<file path="src/rtl/tracker_scheduler.sv">
// Two-axis solar tracker sequencer: compares paired light sensors and steps the
// horizontal then vertical servo one at a time, each step followed by a settle period.
module tracker_scheduler #(
  parameter int DATA_W        = 10,
  parameter int DEADBAND      = 16,
  parameter int MOVE_CYCLES   = 100000,
  parameter int SETTLE_CYCLES = 2000000,
  parameter int POS_MAX       = 180,
  parameter int POS_INIT      = 90
) (
  input  logic              CLK,
  input  logic              RST_N,
  input  logic              ENABLE,
  input  logic              SAMPLE_VALID,
  input  logic [DATA_W-1:0] LDR_L,
  input  logic [DATA_W-1:0] LDR_R,
  input  logic [DATA_W-1:0] LDR_T,
  input  logic [DATA_W-1:0] LDR_B,
  output logic              H_BTN_0,
  output logic              H_BTN_1,
  output logic              V_BTN_0,
  output logic              V_BTN_1,
  output logic [7:0]        H_POS,
  output logic [7:0]        V_POS,
  output logic              BUSY,
  output logic              LOCKED
);

  localparam int CNT_MAX = (MOVE_CYCLES > SETTLE_CYCLES) ? MOVE_CYCLES : SETTLE_CYCLES;
  localparam int CNT_W   = (CNT_MAX > 1) ? $clog2(CNT_MAX) : 1;
  localparam logic [CNT_W-1:0] MOVE_LAST   = CNT_W'(MOVE_CYCLES - 1);
  localparam logic [CNT_W-1:0] SETTLE_LAST = CNT_W'(SETTLE_CYCLES - 1);

  typedef enum logic [2:0] {
    S_IDLE, S_EVAL_H, S_MOVE_H, S_SETTLE_H, S_EVAL_V, S_MOVE_V, S_SETTLE_V
  } state_t;

  state_t             state_q, state_d;
  logic [CNT_W-1:0]   cnt_q, cnt_d;
  logic               dir_inc_q, dir_inc_d;
  logic               h_moved_q, h_moved_d;
  logic [DATA_W-1:0]  l_q, r_q, t_q, b_q;
  logic               latch, h_step, v_step, lock_upd, lock_val;

  logic signed [DATA_W:0] diff_h, diff_v;
  logic h_up, h_dn, v_up, v_dn;

  // Differences are one bit wider than the readings so they never overflow.
  assign diff_h = $signed({1'b0, l_q}) - $signed({1'b0, r_q});
  assign diff_v = $signed({1'b0, t_q}) - $signed({1'b0, b_q});

  assign h_up = (int'(diff_h) >  DEADBAND) && (int'(H_POS) < POS_MAX);
  assign h_dn = (int'(diff_h) < -DEADBAND) && (H_POS != 8'd0);
  assign v_up = (int'(diff_v) >  DEADBAND) && (int'(V_POS) < POS_MAX);
  assign v_dn = (int'(diff_v) < -DEADBAND) && (V_POS != 8'd0);

  always_ff @(posedge CLK or negedge RST_N) begin
    if (!RST_N) begin
      state_q   <= S_IDLE;
      cnt_q     <= '0;
      dir_inc_q <= 1'b0;
      h_moved_q <= 1'b0;
    end else begin
      // NOTE: non-blocking assignments keep every register sampling pre-edge values.
      state_q   <= state_d;
      cnt_q     <= cnt_d;
      dir_inc_q <= dir_inc_d;
      h_moved_q <= h_moved_d;
    end
  end

  always_comb begin
    // NOTE: every comb output gets a default first so no path can infer a latch.
    state_d   = state_q;
    cnt_d     = cnt_q;
    dir_inc_d = dir_inc_q;
    h_moved_d = h_moved_q;
    latch     = 1'b0;
    h_step    = 1'b0;
    v_step    = 1'b0;
    lock_upd  = 1'b0;
    lock_val  = LOCKED;

    if (state_q != S_IDLE && !ENABLE) begin
      // Abort: drop out without committing the step or touching LOCKED.
      state_d = S_IDLE;
      cnt_d   = '0;
    end else begin
      case (state_q)
        S_IDLE: begin
          if (ENABLE && SAMPLE_VALID) begin
            latch     = 1'b1;
            h_moved_d = 1'b0;
            state_d   = S_EVAL_H;
          end
        end
        S_EVAL_H: begin
          if (h_up || h_dn) begin
            dir_inc_d = h_up;
            h_moved_d = 1'b1;
            cnt_d     = '0;
            state_d   = S_MOVE_H;
          end else begin
            state_d = S_EVAL_V;
          end
        end
        S_MOVE_H: begin
          if (cnt_q == MOVE_LAST) begin
            h_step  = 1'b1;
            cnt_d   = '0;
            state_d = S_SETTLE_H;
          end else begin
            cnt_d = cnt_q + 1'b1;
          end
        end
        S_SETTLE_H: begin
          if (cnt_q == SETTLE_LAST) begin
            cnt_d   = '0;
            state_d = S_EVAL_V;
          end else begin
            cnt_d = cnt_q + 1'b1;
          end
        end
        S_EVAL_V: begin
          if (v_up || v_dn) begin
            dir_inc_d = v_up;
            cnt_d     = '0;
            state_d   = S_MOVE_V;
          end else begin
            state_d  = S_IDLE;
            lock_upd = 1'b1;
            lock_val = !h_moved_q;
          end
        end
        S_MOVE_V: begin
          if (cnt_q == MOVE_LAST) begin
            v_step  = 1'b1;
            cnt_d   = '0;
            state_d = S_SETTLE_V;
          end else begin
            cnt_d = cnt_q + 1'b1;
          end
        end
        S_SETTLE_V: begin
          if (cnt_q == SETTLE_LAST) begin
            cnt_d    = '0;
            state_d  = S_IDLE;
            lock_upd = 1'b1;
            lock_val = 1'b0;
          end else begin
            cnt_d = cnt_q + 1'b1;
          end
        end
        default: state_d = S_IDLE;
      endcase
    end
  end

  // Outputs are registered from the next-state decode so they line up with the state.
  always_ff @(posedge CLK or negedge RST_N) begin
    if (!RST_N) begin
      H_BTN_0 <= 1'b0;
      H_BTN_1 <= 1'b0;
      V_BTN_0 <= 1'b0;
      V_BTN_1 <= 1'b0;
      BUSY    <= 1'b0;
      LOCKED  <= 1'b0;
      H_POS   <= 8'(POS_INIT);
      V_POS   <= 8'(POS_INIT);
      l_q     <= '0;
      r_q     <= '0;
      t_q     <= '0;
      b_q     <= '0;
    end else begin
      H_BTN_0 <= (state_d == S_MOVE_H) &&  dir_inc_d;
      H_BTN_1 <= (state_d == S_MOVE_H) && !dir_inc_d;
      V_BTN_0 <= (state_d == S_MOVE_V) &&  dir_inc_d;
      V_BTN_1 <= (state_d == S_MOVE_V) && !dir_inc_d;
      BUSY    <= (state_d != S_IDLE);
      if (lock_upd) LOCKED <= lock_val;
      // Limits were checked at evaluation, so a committed step cannot wrap.
      if (h_step) H_POS <= dir_inc_q ? H_POS + 8'd1 : H_POS - 8'd1;
      if (v_step) V_POS <= dir_inc_q ? V_POS + 8'd1 : V_POS - 8'd1;
      if (latch) begin
        l_q <= LDR_L;
        r_q <= LDR_R;
        t_q <= LDR_T;
        b_q <= LDR_B;
      end
    end
  end

endmodule

</file>
<file path="config.mk">
export PLATFORM = asap7
export DESIGN_NAME = tracker_scheduler
export DESIGN_NICKNAME = d
export VERILOG_FILES = /design/src/rtl/tracker_scheduler.sv
export SDC_FILE = /design/constraint.sdc
export NUM_CORES = 1
export LEC_CHECK = 0
export BUFFER_PORTS_ARGS = -buffer_cell BUFx2_ASAP7_75t_R
export CAP_MARGIN = 20
export CORE_ASPECT_RATIO = 0.6
export CORE_MARGIN = 1
export CORE_UTILIZATION = 40
export CORNER = BC
export DETAILED_ROUTE_END_ITERATION = 12
export PLACE_DENSITY = 0.69
export SKIP_LAST_GASP = 1
export SYNTH_ARGS = -nofsm -noshare
export SYNTH_HDL_FRONTEND = slang
export SYNTH_SLANG_ARGS = --single-unit
</file>
<file path="constraint.sdc">
# times in ps, capacitances in fF
create_clock -name CLK -period 450 [get_ports CLK]
set_input_delay 45 -clock CLK [delete_from_list [all_inputs] [get_ports CLK]]
set_output_delay 45 -clock CLK [all_outputs]
set_load 10 [all_outputs]
</file>
Word-level counts from Yosys, hierarchy flattened
Cells that the tools add are included.
{ "totals": {"output_inout_bits": 22, "wordCells": 113, "input_bits": 44, "register_bits": 88} }
{ "op_classes": {"order_cmp": 6, "mux": 39, "add_sub_neg": 7, "bitwise": 1, "n_reduce_logical": 28, "eq_ne": 16} }
{ "op_table": {"columns": ["cell", "count"], "rows": [
  ["21-bit two-way mux", 5],
  ["21-bit one-hot mux with 4 select lines", 1],
  ["3-bit two-way mux", 8],
  ["11-bit by 6-bit > comparator with 1-bit output, second input constant", 2],
  ["11-bit by 5-bit less-than comparator with 1-bit output, second input constant", 2],
  ["10-bit by 10-bit subtractor with 11-bit output", 2],
  ["21-bit by 1-bit adder with 21-bit output, second input constant", 1],
  ["21-bit by 17-bit == test with 1-bit output, second input constant", 1],
  ["21-bit == test, second input constant", 1],
  ["3-bit one-hot mux with 7 select lines", 1],
  ["1-bit two-way mux", 18],
  ["8-bit by 1-bit adder with 8-bit output, second input constant", 2],
  ["8-bit less-than comparator, second input constant", 2],
  ["8-bit two-way mux", 2],
  ["8-bit nonzero test", 2],
  ["8-bit by 1-bit subtractor with 8-bit output, second input constant", 2],
  ["3-bit == test, second input constant", 4],
  ["1-bit logical AND", 10],
  ["3-bit by 2-bit == test with 1-bit output, second input constant", 3],
  ["2-bit != test, second input constant", 4],
  ["1-bit one-hot mux with 2 select lines", 4],
  ["3-bit != test, second input constant", 2],
  ["3-bit nonzero test", 2],
  ["5-bit AND reduction", 1],
  ["other kinds (10)", 15]
]} }

Depth between registers and ports, before layout
Gate-level depths: netlist of the first run.
{ "depth": {"depth_word": 9, "mapped_depth": 13, "mapped_depth_nobuf": 11} }

Least setup slack after synthesis of the first run
OpenSTA, ideal clock, no wires.
{ "synth_path": {"path_type": "register to register", "startpoint": "reg t_q[2]", "endpoint": "reg cnt_q[13]", "path_buffers": 1, "setup_ps": 14.7, "slack_ps": 123.3, "t_arrival_ps": 312.0, "path_stages_with_launch": 12, "synth_period_minus_slack_ps": 326.7, "t_required_ps": 435.3, "path_cell_list": "DFFASRHQNx1 > INVx2 > OA222x2 > OA31x2 > XNOR2x2 > OR5x1 > OR4x1 > AOI22x1 > AO21x1 > BUFx2 > OR3x1 > AO22x2"} }
{ "synth_via": {"elab_chain_cells": 6, "word_cells_on_any_way": 8, "cone_classes": "add/sub: 1; order compare: 2; eq/ne: 1; reduce/logical: 4"} }
{ "synth_rtl": {"columns": ["item", "line", "source"], "rows": [
  ["from (decl)", "42", "logic [DATA_W-1:0] l_q, r_q, t_q, b_q;"],
  ["from (signal assigned)", "172", "t_q <= '0;"],
  ["from (signal assigned)", "187", "t_q <= LDR_T;"],
  ["10-bit by 10-bit subtractor with 11-bit output *", "50", "assign diff_v = $signed({1'b0, t_q}) - $signed({1'b0, b_q});"],
  ["11-bit by 6-bit > comparator with 1-bit output / 11-bit by 5-bit less-than comparator with 1-bit output (equally long branches)", "54, 55", null],
  ["1-bit logical AND (on tied branches)", "54, 55", null],
  ["1-bit logical OR *", "125", "if (v_up || v_dn) begin"],
  ["3-bit != test (no line) *", null, null],
  ["3-bit AND reduction (no line) *", null, null],
  ["to (signal assigned)", "66", "cnt_q <= cnt_d;"],
  ["to (decl)", "39", "logic [CNT_W-1:0] cnt_q, cnt_d;"]
]} }
Mark *: on every way between the ends. The rest lies on a longest branch, timed or not.
A chain may end at the register's enable or synchronous reset.

Worst setup path in the final report of the first run
{ "layout_path": {"startpoint": "reg t_q[2]", "endpoint": "reg cnt_q[10]"} }
The elaborated chain is that of the path after synthesis.

==> results list, run 1 <==
- Run status: completed
- In this run the worst path has a maximum fanout of 15.
- Synthesis-stage register bit count: 88
- Clock power share: 0.081
- Number of clock buffers inserted by TritonCTS: 9
- In the post-synthesis netlist, the biggest area contributors are DFFASRHQNx1, AND2x2, AO21x1, XNOR2x2, INVx1.
* Half-perimeter wire length after detailed placement: 1508 um
- Starting Density: 0.4109
- Count leader, synth: INVx1
* Fraction of synthesized cell area taken by the top area cell type: 0.3529
- In the routed layout, each cell is associated on average with a via count of 7.479.
- In this run the worst hold path is classified as in2reg.
- In this run the post-CTS setup repair buffer count came out at 0.
* GRT Resource Usage Total: 0.07903
- Y dimension of the die: 13.91 um
* Required time of the critical path: 488 ps
- Average routed wire per standard cell: 2.061 um
- Synthesis produced a netlist whose cell count is 719.
- For this run, the register share of the synthesized area comes to 0.3529.
- The die covers 303.8 um2.
- Detailed routing inserted a total of 7090 vias.
- In this run the clock root is driven by a BUFx4.
- Setup skew after layout: 4.875 ps
* Nature of the critical path endpoint: flop
* Switching power: 1.004 mW
- Worst-path clk slew: 22 ps
* Area added between synthesis and finish: 11.61%
* Number of port buffers: 65
* Maximum operating frequency: 2.796 GHz
- Summed negative setup slack over all endpoints: 0 ps
* Antenna Diode Count: 0
* Global placement routability congestion: 0.5842
- Number of warning messages in the yosys log: 1
- Power per Cell Area: 20420 nW/um2
* Synth cell count leaders: INVx1, DFFASRHQNx1, AND2x2
- Of all cell types, the one taking the most synthesized area is DFFASRHQNx1.
- The path with the worst hold slack has its endpoint at l_q[7].
- Worst hold path depth: 2
* Quantity of hold-fixing buffers added after cts: 0
- The finished layout holds 948 standard cells, fillers aside.
- Summed over all layers, the global routing overflow is 0.
* Slew at the pin with the worst max-slew slack: 198.6 ps
* Vias in the first global route: 6140
* Sw Share: 0.4658
- Of the total power, combinational logic draws 0.695.
- Crit path time final: 357.7 ps
* Dominant synthesized flop cell: DFFASRHQNx1
- Setup repair after global routing left no endpoint under its margin.
- Dividing the synthesized area by the synthesized cell count gives 0.1315 um2.
- The area fraction in compound gates after synthesis was 0.2350.
- Clock insertion delay at the later pin of the skew report: 52 ps
- The worst setup path is launched from a flop.
- Setup violations remaining at the end of the flow were counted as 0.
- Chip Width: 21.85 um
* Hold Worst Slack: 5.563 ps
- Entering global routing, the biggest net connects 49 pins.
- Data on the critical path arrives at its endpoint at 395 ps.
- Buffer levels on the longest clock path: 2
- The internal power of the cells totals 1.151 mW.
- The clock tree synthesis step divided the H-tree into 3 levels.
- Mapped Area: 94.54 um2
* Fin worst setup slack: 92.33 ps
- For this run, asynchronously set or reset flops after synthesis account for 1.000.
- Critical path class: reg2reg
- Detailed router's first-iteration violation count: 164
* Clock tree from TritonCTS: built
* Fraction of layout cells with a size suffix above 1: 0.3260
* Relative slew slack: 0.3795
- For flop-to-flop paths, the worst setup slack is 92 ps.
* Post-Place Worst Slack: 99.60 ps
- The multi-input combinational cells in the finished layout cover a total of 54.33 um2.
* Synthesized-area fraction occupied by adder cells: 0.01696
- The floorplan step defined a core boundary enclosing 230.1 um2.
- Placed insts: 932
* Number of search-and-repair iterations in the first detailed-routing pass: 4
* Leakage Power: 55.64 nW
- Dividing the final minimum period by the clock period gives 0.7948.
* XOR/XNOR Fraction of Synth Area: 0.05768
* Count of final hold-check violations: 0
- At the end of the flow, the number of nets in the layout was 905.
* Max-capacitance violation count: 0
* Number of nets still failing antenna checks after routing: 0
* Worst voltage drop across the vdd grid: 4135 uV
- Origin of the critical flop-to-flop path: t_q[2]
- The final max-slew violation count was 0.
- For this design the top-level I/O count stands at 66.
- Of the total synthesized cell area, the portion taken by AND, OR, NAND and NOR gates is 0.2650.
- Main combinational cell family by area after synthesis: simple AND/OR/NAND/NOR gates
- Drt drc: 0
- Counting cells, the worst reg-to-reg path comes to 10.
- CTS saw 88 sinks.
- Worst Min Path Start: LDR_L[7]
- In this run, post-CTS repair resized a total of 0 instances.
- The share of total power dissipated in sequential elements is 0.224.
* First-pass GRT wire length: 3104 um
- Fill count: 1186
* R2R Path End: cnt_q[10]
* Wire length reported by the detailed router: 1954 um
* Total number of placement rows: 43
- The netlist uses 49 different library cells.
* Storage cell area: 33.36 um2
layer usage:
| layer | GRT usage | up-vias | wire (um) |
|---|---|---|---|
| M1 | - | 2678 | - |
| M2 | 0.2196 | 3929 | 890 |
| M3 | 0.1285 | 431 | 811 |
| M4 | 0.02789 | 52 | 217 |
| M5 | 0.01501 | 0 | 35 |
| M6 | 0 | 0 | 0 |
| M7 | 0 | - | 0 |
worst max-delay path: stages, from the launching register on:
cell,delay (ps)
DFFASRHQNx1,55
INVx2,17
OA222x2,33
OA31x2,31
XNOR2x2,26
OR5x1,30
OR4x1,33
AOI22x1,25
AO21x1,47
OR3x1,23
AND3x1,18
flip-flops by register name (all words and copies together), names as in the netlist:
signal     cells
LOCKED         1
l_q           10
H_POS          8
H_BTN_1        1
t_q           10
dir_inc_q      1
cnt_q         21
state_q        3
b_q           10
V_POS          8
V_BTN_0        1
h_moved_q      1
H_BTN_0        1
BUSY           1
V_BTN_1        1
r_q           10
metrics by stage:
stage | utilization | area (um2) | power (mW)
after floorplan | - | 98.34 | 1.853
after global placement | 0.4509 | 103.7 | 1.969
after detailed placement | 0.4509 | 103.7 | 1.981
after CTS | 0.4586 | 105.5 | 2.153
after global routing | 0.4586 | 105.5 | 2.238
final | 0.4586 | 105.5 | 2.155
worst max path at each step:
| stage | startpoint | endpoint | cells past startpoint |
|---|---|---|---|
| 6_report | t_q[2] | cnt_q[10] | 10 |
| 5_1_grt | t_q[2] | cnt_q[10] | 10 |
| 4_1_cts | t_q[2] | cnt_q[10] | 10 |
| 3_5_place_dp | t_q[2] | cnt_q[10] | 10 |
| 3_3_place_gp | t_q[2] | cnt_q[10] | 10 |
| 2_1_floorplan | t_q[2] | cnt_q[13] | 11 |
placed cells by master, fill, tap and decap left out, drive strengths merged, types with 24 or more instances in the layout:
master	netlist	routed
BUF	30	79
AO21	57	57
XNOR2	29	29
AND3	45	45
AND2	72	72
TIEHI	1	88
OR3	39	39
INV	103	109
OA21	30	30
AO22	24	24
DFFASRHQN	88	88
NAND2	40	40
power groups by stage:
| stage | registers (mW) | logic [mW] | clock network (mW) |
|---|---|---|---|
| final | 0.483 | 1.50 | 0.175 |
| after floorplan | 0.462 | 1.39 | 0 |
| after CTS | 0.482 | 1.49 | 0.177 |
| after global placement | 0.488 | 1.48 | 0 |
| after detailed placement | 0.489 | 1.49 | 0 |
| after global routing | 0.489 | 1.56 | 0.188 |
area by class of cell:
type | count | area share
well taps | 86 | 0.02377
tie cells | 88 | 0.03648
inverters | 103 | 0.04284
repair buffers | 70 | 0.04905
clock buffers | 9 | 0.008705
flip-flops and latches | 88 | 0.3162
multi-input cells | 497 | 0.5149
clock inverters | 7 | 0.008153
cells by family (layout without fill, tap and decap cells):
logic type,after synthesis,after routing
flops,88,88
buf+inv,133,189
simple gates,270,270
fa+ha+maj,10,10
other cells,1,88
compound gates,183,183
xor+xnor,34,34
Note: power is estimated with default switching activity, not from simulation.
==> run 2: changes to the inputs <==
Settings changed: PLACE_DENSITY 0.69 to 0.71.
Clock period 450 ps to 310 ps, I/O delays scaled along.
==> results list, run 2 (synthesis gave the netlist of run 1 again) <==
- Run status: finished with violations (was completed).
- The checks that failed: setup timing.
- The total length of routed wires was 2027 um (was 1954 um).
* CP Data Arrival Time: 358 ps (was 395 ps)
* Fraction of layout cells with a size suffix above 1: 0.4062 (was 0.3260)
- Half-perimeter wire length after detailed placement: 1515 um (was 1508 um)
* Cells traversed along the worst timing path: OA222x2 > BUFx3 > OA31x2 > OA21x2 > OR5x1 > OR4x1 > AOI22x1 > BUFx6f > OA21x2 > AND3x1 > AND3x1 (was INVx2 > OA222x2 > OA31x2 > XNOR2x2 > OR5x1 > OR4x1 > AOI22x1 > AO21x1 > OR3x1 > AND3x1)
- The routed wirelength normalized by instance count came to 1.920 um (was 2.061 um).
- Leftover overflow at the end of global routing: 0 (unchanged)
- The die extent in y was 13.91 um (unchanged).
- The number of optimization iterations in the first detailed-route pass is 4 (unchanged).
- The final design utilization came to 0.5019 (was 0.4586).
* Setup violations, final: 24 (was 0)
- Drt drc: 0 (unchanged)
- GRT Resource Usage Total: 0.08068 (was 0.07903)
- The via count normalized by instance count was 7.114 (was 7.479).
- Setup repair after global routing missed its margin: yes (was no)
- Maximum operating frequency: 3.101 GHz (was 2.796 GHz)
- Worst path max stage delay: 55 ps (about the same)
* Largest net degree at the start of global routing: 45 (was 49)
- The total clock sinks is 88 (unchanged).
- Relative slew slack: 0.6277 (was 0.3795)
* Number of nets still failing antenna checks after routing: 0 (unchanged)
- The cell class contributing the biggest share of worst-path delay is compound AO/OA/AOI/OAI gates (unchanged).
* Clock Root Buffer: BUFx4 (unchanged)
* Worst-path clk slew: 20 ps (was 22 ps)
* Most frequent standard cell in the layout excluding fill and tap cells: INVx1 (unchanged)
* Nature of the critical path endpoint: flop (unchanged)
- Worst Setup Start Kind: flop (unchanged)
* # IOs: 66 (unchanged)
- Total number of placement rows: 43 (unchanged)
- The die area was 303.8 um2 (unchanged).
- Required time of the critical path: 346 ps (was 488 ps)
- The total design power was 3.640 mW (was 2.155 mW).
- The M4 wirelength from detailed routing is 231 um (was 217 um).
- Clock tree from TritonCTS: built (unchanged)
- Slew at the pin with the worst max-slew slack: 119.1 ps (was 198.6 ps)
- Final count of pins violating max slew: 0 (unchanged)
- Register with the most flip-flops: cnt_q (unchanged)
- Slowest library cell on the worst path: DFFASRHQNx1 (unchanged)
* Setup skew after layout: 4.114 ps (was 4.875 ps)
- The final critical-path required period came to 322.5 ps (was 357.7 ps).
* Commonest cells after routing, fill and taps aside: INVx1, DFFASRHQNx1, TIEHIx1, BUFx2, BUFx3 (was INVx1, DFFASRHQNx1, TIEHIx1)
* Antenna Diode Count: 0 (unchanged)
* Core Region: 230.1 um2 (unchanged)
* Via count: 7512 (was 7090)
- Number of clock buffers inserted by TritonCTS: 9 (unchanged)
* Maximum fanout along the worst path: 6 (was 15)
* Detailed router's first-iteration violation count: 170 (was 164)
* Fin worst setup slack: -12.50 ps (was 92.33 ps)
* Power per Cell Area: 31520 nW/um2 (was 20420 nW/um2)
- Vias in the first global route: 6505 (was 6140)
- The number of max-cap violations was 0 (unchanged).
* Starting Density: 0.4109 (unchanged)
* Buffer levels on the longest clock path: 2 (unchanged)
- M2 Routed Length: 914 um (was 890 um)
* Clock insertion delay at the later pin of the skew report: 51 ps (was 52 ps)
- Highest metal layer with signal wires: M5 (unchanged)
- The flip-flop count of the largest register, all copies and words added was 21 (unchanged).
- Critical path class: reg2reg (unchanged)
- The M3 wire length is 843 um (was 811 um).
- Count of final hold-check violations: 0 (unchanged)
* First-pass GRT wire length: 3188 um (was 3104 um)
- The largest vdd supply drop is 8251 uV (was 4135 uV).
- HP Class: in2async (was in2reg)
- The H-tree depth is 3 (unchanged).
- The area added between synthesis and finish came to 22.16% (was 11.61%).
* Global placement routability congestion: 0.5897 (was 0.5842)
* Final net count: 1014 (was 905)
* Total buffers and inverters traversed by the critical path: 2 (was 1)
- Leakage Power: 65.35 nW (was 55.64 nW)
- The count of input and output buffers was 65 (unchanged).
- The final period utilization came to 1.040 (was 0.7948).
- The die span in x is 21.85 um (unchanged).
[run 2: routing by layer]
layer	vias to the layer above	track usage
M5	0	0.01568
M1	2902	-
M3	473	0.1315
M6	0	0
M2	4093	0.2251
M7	-	0
M4	44	0.02662
[run 2: worst register-to-register path: stages (launching register included)]
cell,delay (ps)
DFFASRHQNx1,55
OA222x2,33
BUFx3,16
OA31x2,19
OA21x2,20
OR5x1,32
OR4x1,33
AOI22x1,23
BUFx6f,19
OA21x2,18
AND3x1,21
AND3x1,20
[run 2: area by class of cell]
cell class,instances,area [um2]
fillers,1195,114.6
inverters,103,4.520
flip-flops and latches,88,33.36
multi-input cells,500,55.02
repair buffers,176,14.68
clock inverters,2,0.1750
well taps,86,2.508
tie cells,88,3.849
clock buffers,13,1.371
[run 2: path summary, 6_finish.rpt]
check / startpoint / end / slack [ps] / cells after the start
worst max-delay path: b_q[2] / H_BTN_1 / -13 / 11
worst min-delay path: RST_N / V_POS[5] / 0.8 / 1
worst max register to register: b_q[2] / H_BTN_1 / -13 / 11
worst min register to register: LOCKED / LOCKED / 49 / 2
max in group asynchronous: RST_N / t_q[3] / 221 / 2
min in group CLK: LDR_L[9] / l_q[9] / 3 / 3
[run 2: report_power, final]
group / internal [mW] / switching (mW) / leakage, nW
Combinational: 1.45 / 1.27 / 54.4
Clock: 0.107 / 0.147 / 1.17
Sequential: 0.539 / 0.125 / 9.81
[run 2: stage by stage]
step                worst slack [ps]  hold WS (ps)  cells  instance area (um2)  setup TNS [ps]
floorplan                     -9.275         5.208    806                98.69          -103.5
global placement              -3.938         47.37    997                109.8          -26.31
detailed placement            -9.986         46.93    997                109.8          -101.4
CTS                           -8.956        0.3860   1033                113.4          -107.7
global route                  -20.26       0.08774   1056                115.5          -374.2
finish                        -12.50        0.7722   1056                115.5          -141.1
[run 2: what timing repair did]
| item | 4_1_cts | 5_1_grt |
|---|---|---|
| pin swaps | 30 | 33 |
| setup buffers | 12 | 9 |
| setup endpoints to repair | 23 | 29 |
| cloned | 3 | 0 |
| hold endpoints to repair | 6 | 14 |
| hold buffers | 6 | 14 |
| resized for setup | 4 | 4 |
==> run 3: changes to the inputs <==
Settings changed: CORE_MARGIN 1 to default, MAX_ROUTING_LAYER from default to M5.
==> results list, run 3 (synthesis gave the netlist of run 1 again) <==
- Run status: finished with violations (unchanged).
- Failing checks: setup timing (unchanged).
- The vias after detailed routing came to 7462 (was 7512).
* # IOs: 66 (unchanged)
- The register bank with the most flops is cnt_q (unchanged).
- The capturing element type of the critical path is a flop (unchanged).
- Number of nets still failing antenna checks after routing: 0 (unchanged)
- The origin of the critical flop-to-flop path is t_q[2] (was b_q[2]).
- Area after detailed placement: 109.8 um2 (unchanged)
- Setup repair after global routing missed its margin: yes (unchanged).
- The path class of the lowest-slack min-delay path is in2async (unchanged).
- Slew at the pin with the worst max-slew slack: 118.4 ps (was 119.1 ps)
- Commonest cells after routing, fill and taps aside: INVx1, BUFx2, DFFASRHQNx1, TIEHIx1, BUFx3 (was INVx1, DFFASRHQNx1, TIEHIx1, BUFx2, BUFx3)
* Worst Setup Start Kind: flop (unchanged)
- The critical path required time is 347 ps (was 346 ps).
- First-pass GRT wire length: 3264 um (was 3188 um)
* Half-perimeter wire length after detailed placement: 1518 um (was 1515 um)
* Summed negative setup slack over all endpoints: -139.4 ps (was -141.1 ps)
- The insertion delay of the later-clocked pin in the worst-skew pair is 52 ps (was 51 ps).
- DR vias/cell: 7.066 (was 7.114)
- The proportion of layout cells with a drive suffix above 1 was 0.4082 (was 0.4062).
- The launch point of the critical path was t_q[2] (was b_q[2]).
* Antenna Diode Count: 0 (unchanged)
- Detailed router's first-iteration violation count: 181 (was 170)
- The critical-path maximum fanout was 5 (was 6).
- The total clock sinks is 88 (unchanged).
- Overall power of the completed layout: 3.596 mW (was 3.640 mW)
- The area added between synthesis and finish came to 22.08% (was 22.16%).
* Wire length reported by the detailed router: 2027 um (unchanged)
- Core Region: 230.1 um2 (unchanged)
- Clock tree from TritonCTS: built (unchanged)
- CP Data Arrival Time: 359 ps (was 358 ps)
- The flip-flop count of the largest register, all copies and words added came to 21 (unchanged).
- Starting Density: 0.4109 (unchanged)
* Critical path class: reg2reg (unchanged)
- The most common cell after layout, fill and taps aside is INVx1 (unchanged).
* Global placement routability congestion: 0.6241 (was 0.5897)
- Y dimension of the die: 13.91 um (unchanged)
- The cell area after layout came to 115.4 um2 (was 115.5 um2).
- The largest vdd supply drop was 8075 uV (was 8251 uV).
- The number of clock buffers inserted by TritonCTS came to 9 (unchanged).
- Setup violations, final: 25 (was 24)
* Number of search-and-repair iterations in the first detailed-routing pass: 4 (unchanged)
- Leakage Power: 64.91 nW (was 65.35 nW)
- The minimum setup slack in the final design was -11.50 ps (was -12.50 ps).
- The final critical-path required period was 321.5 ps (was 322.5 ps).
- The aggregate global routing overflow is 0 (unchanged).
* Drt drc: 0 (unchanged)
- The final clock skew came to 3.954 ps (was 4.114 ps).
- The die span in x came to 21.85 um (unchanged).
* GRT Resource Usage Total: 0.1072 (was 0.08068)
- The clock input transition at the sequential cells of the worst setup and hold paths is 20 ps (about the same).
- Total number of placement rows: 43 (unchanged)
* Final net count: 1013 (was 1014)
* Final period util: 1.037 (was 1.040)
- The via count of the first global-routing pass is 6569 (was 6505).
* Maximum operating frequency: 3.110 GHz (was 3.101 GHz)
- The clock root buffer master was BUFx4 (unchanged).
- The worst relative slew slack was 0.6302 (was 0.6277).
* Largest net degree at the start of global routing: 45 (unchanged)
- The H-tree depth is 3 (unchanged).
- The final max-slew violation count is 0 (unchanged).
- Number of port buffers: 65 (unchanged)
- The number of max-cap violations came to 0 (unchanged).
* Die footprint: 303.8 um2 (unchanged)
- The clock tree buffer depth came to 2 (unchanged).
- Power per Cell Area: 31160 nW/um2 (was 31520 nW/um2)
- Average routed wire per standard cell: 1.920 um (unchanged)
* Count of final hold-check violations: 0 (unchanged)
-- run 3: cell types whose count changed in the layout (fill, tap and decap cells not counted), sizes merged --
cell,change
INV,+1
BUF,-1
-- run 3: layout make-up --
class | instances | area [um2]
Clock buffer | 13 | 1.575
Multi-Input combinational cell | 500 | 55.00
Tie cell | 88 | 3.849
Sequential cell | 88 | 33.36
Inverter | 103 | 4.520
Clock inverter | 3 | 0.2770
Tap cell | 86 | 2.508
Timing Repair Buffer | 175 | 14.33
Fill cell | 1214 | 114.7
-- run 3: final timing paths --
path | slack (ps) | cells past startpoint | to
worst max-delay path | -12 | 11 | H_BTN_0
worst min-delay path | 0.2 | 1 | H_POS[2]
worst max register to register | -12 | 11 | H_BTN_0
max in group asynchronous | 221 | 2 | t_q[3]
worst min register to register | 48 | 2 | LOCKED
min in group CLK | 3 | 3 | b_q[3]
-- run 3: critical path, cell delays in order, from the launching register on --
cell	delay [ps]
DFFASRHQNx1	48
INVx2	13
OA222x2	33
OA31x2	27
AO32x1	27
XNOR2x2	27
OR4x1	33
AOI22x1	23
BUFx6f	19
OA21x2	18
AND3x1	21
AND3x1	19
-- run 3: routing by layer --
layer,wire [um],GRT usage
M6,0,-
M7,0,-
M4,246,0.02904
M3,824,0.1340
M5,39,0.01595
M2,916,0.2279
-- run 3: timing repair --
action                     CTS  global route
gates resized for setup      5             5
setup endpoints to repair   23            28
setup buffers                7             3
hold buffers                20            10
hold endpoints to repair    20            10
cloned                       3             0
pin swaps                   16            28
-- run 3: power by group --
| part | total [mW] | switching [mW] | internal [mW] |
|---|---|---|---|
| Combinational | 2.65 | 1.26 | 1.38 |
| Clock | 0.285 | 0.154 | 0.131 |
| Sequential | 0.662 | 0.123 | 0.539 |
-- run 3: stage by stage --
step	utilization	hold WS (ps)	worst slack [ps]	std cells
floorplan	-	5.208	-9.275	806
global placement	0.4772	47.37	-3.604	997
global route	0.5016	0.05167	-18.19	1056
detailed placement	0.4772	47.19	-7.609	997
CTS	0.4964	0.1027	-9.204	1043
finish	0.5016	0.2084	-11.50	1056
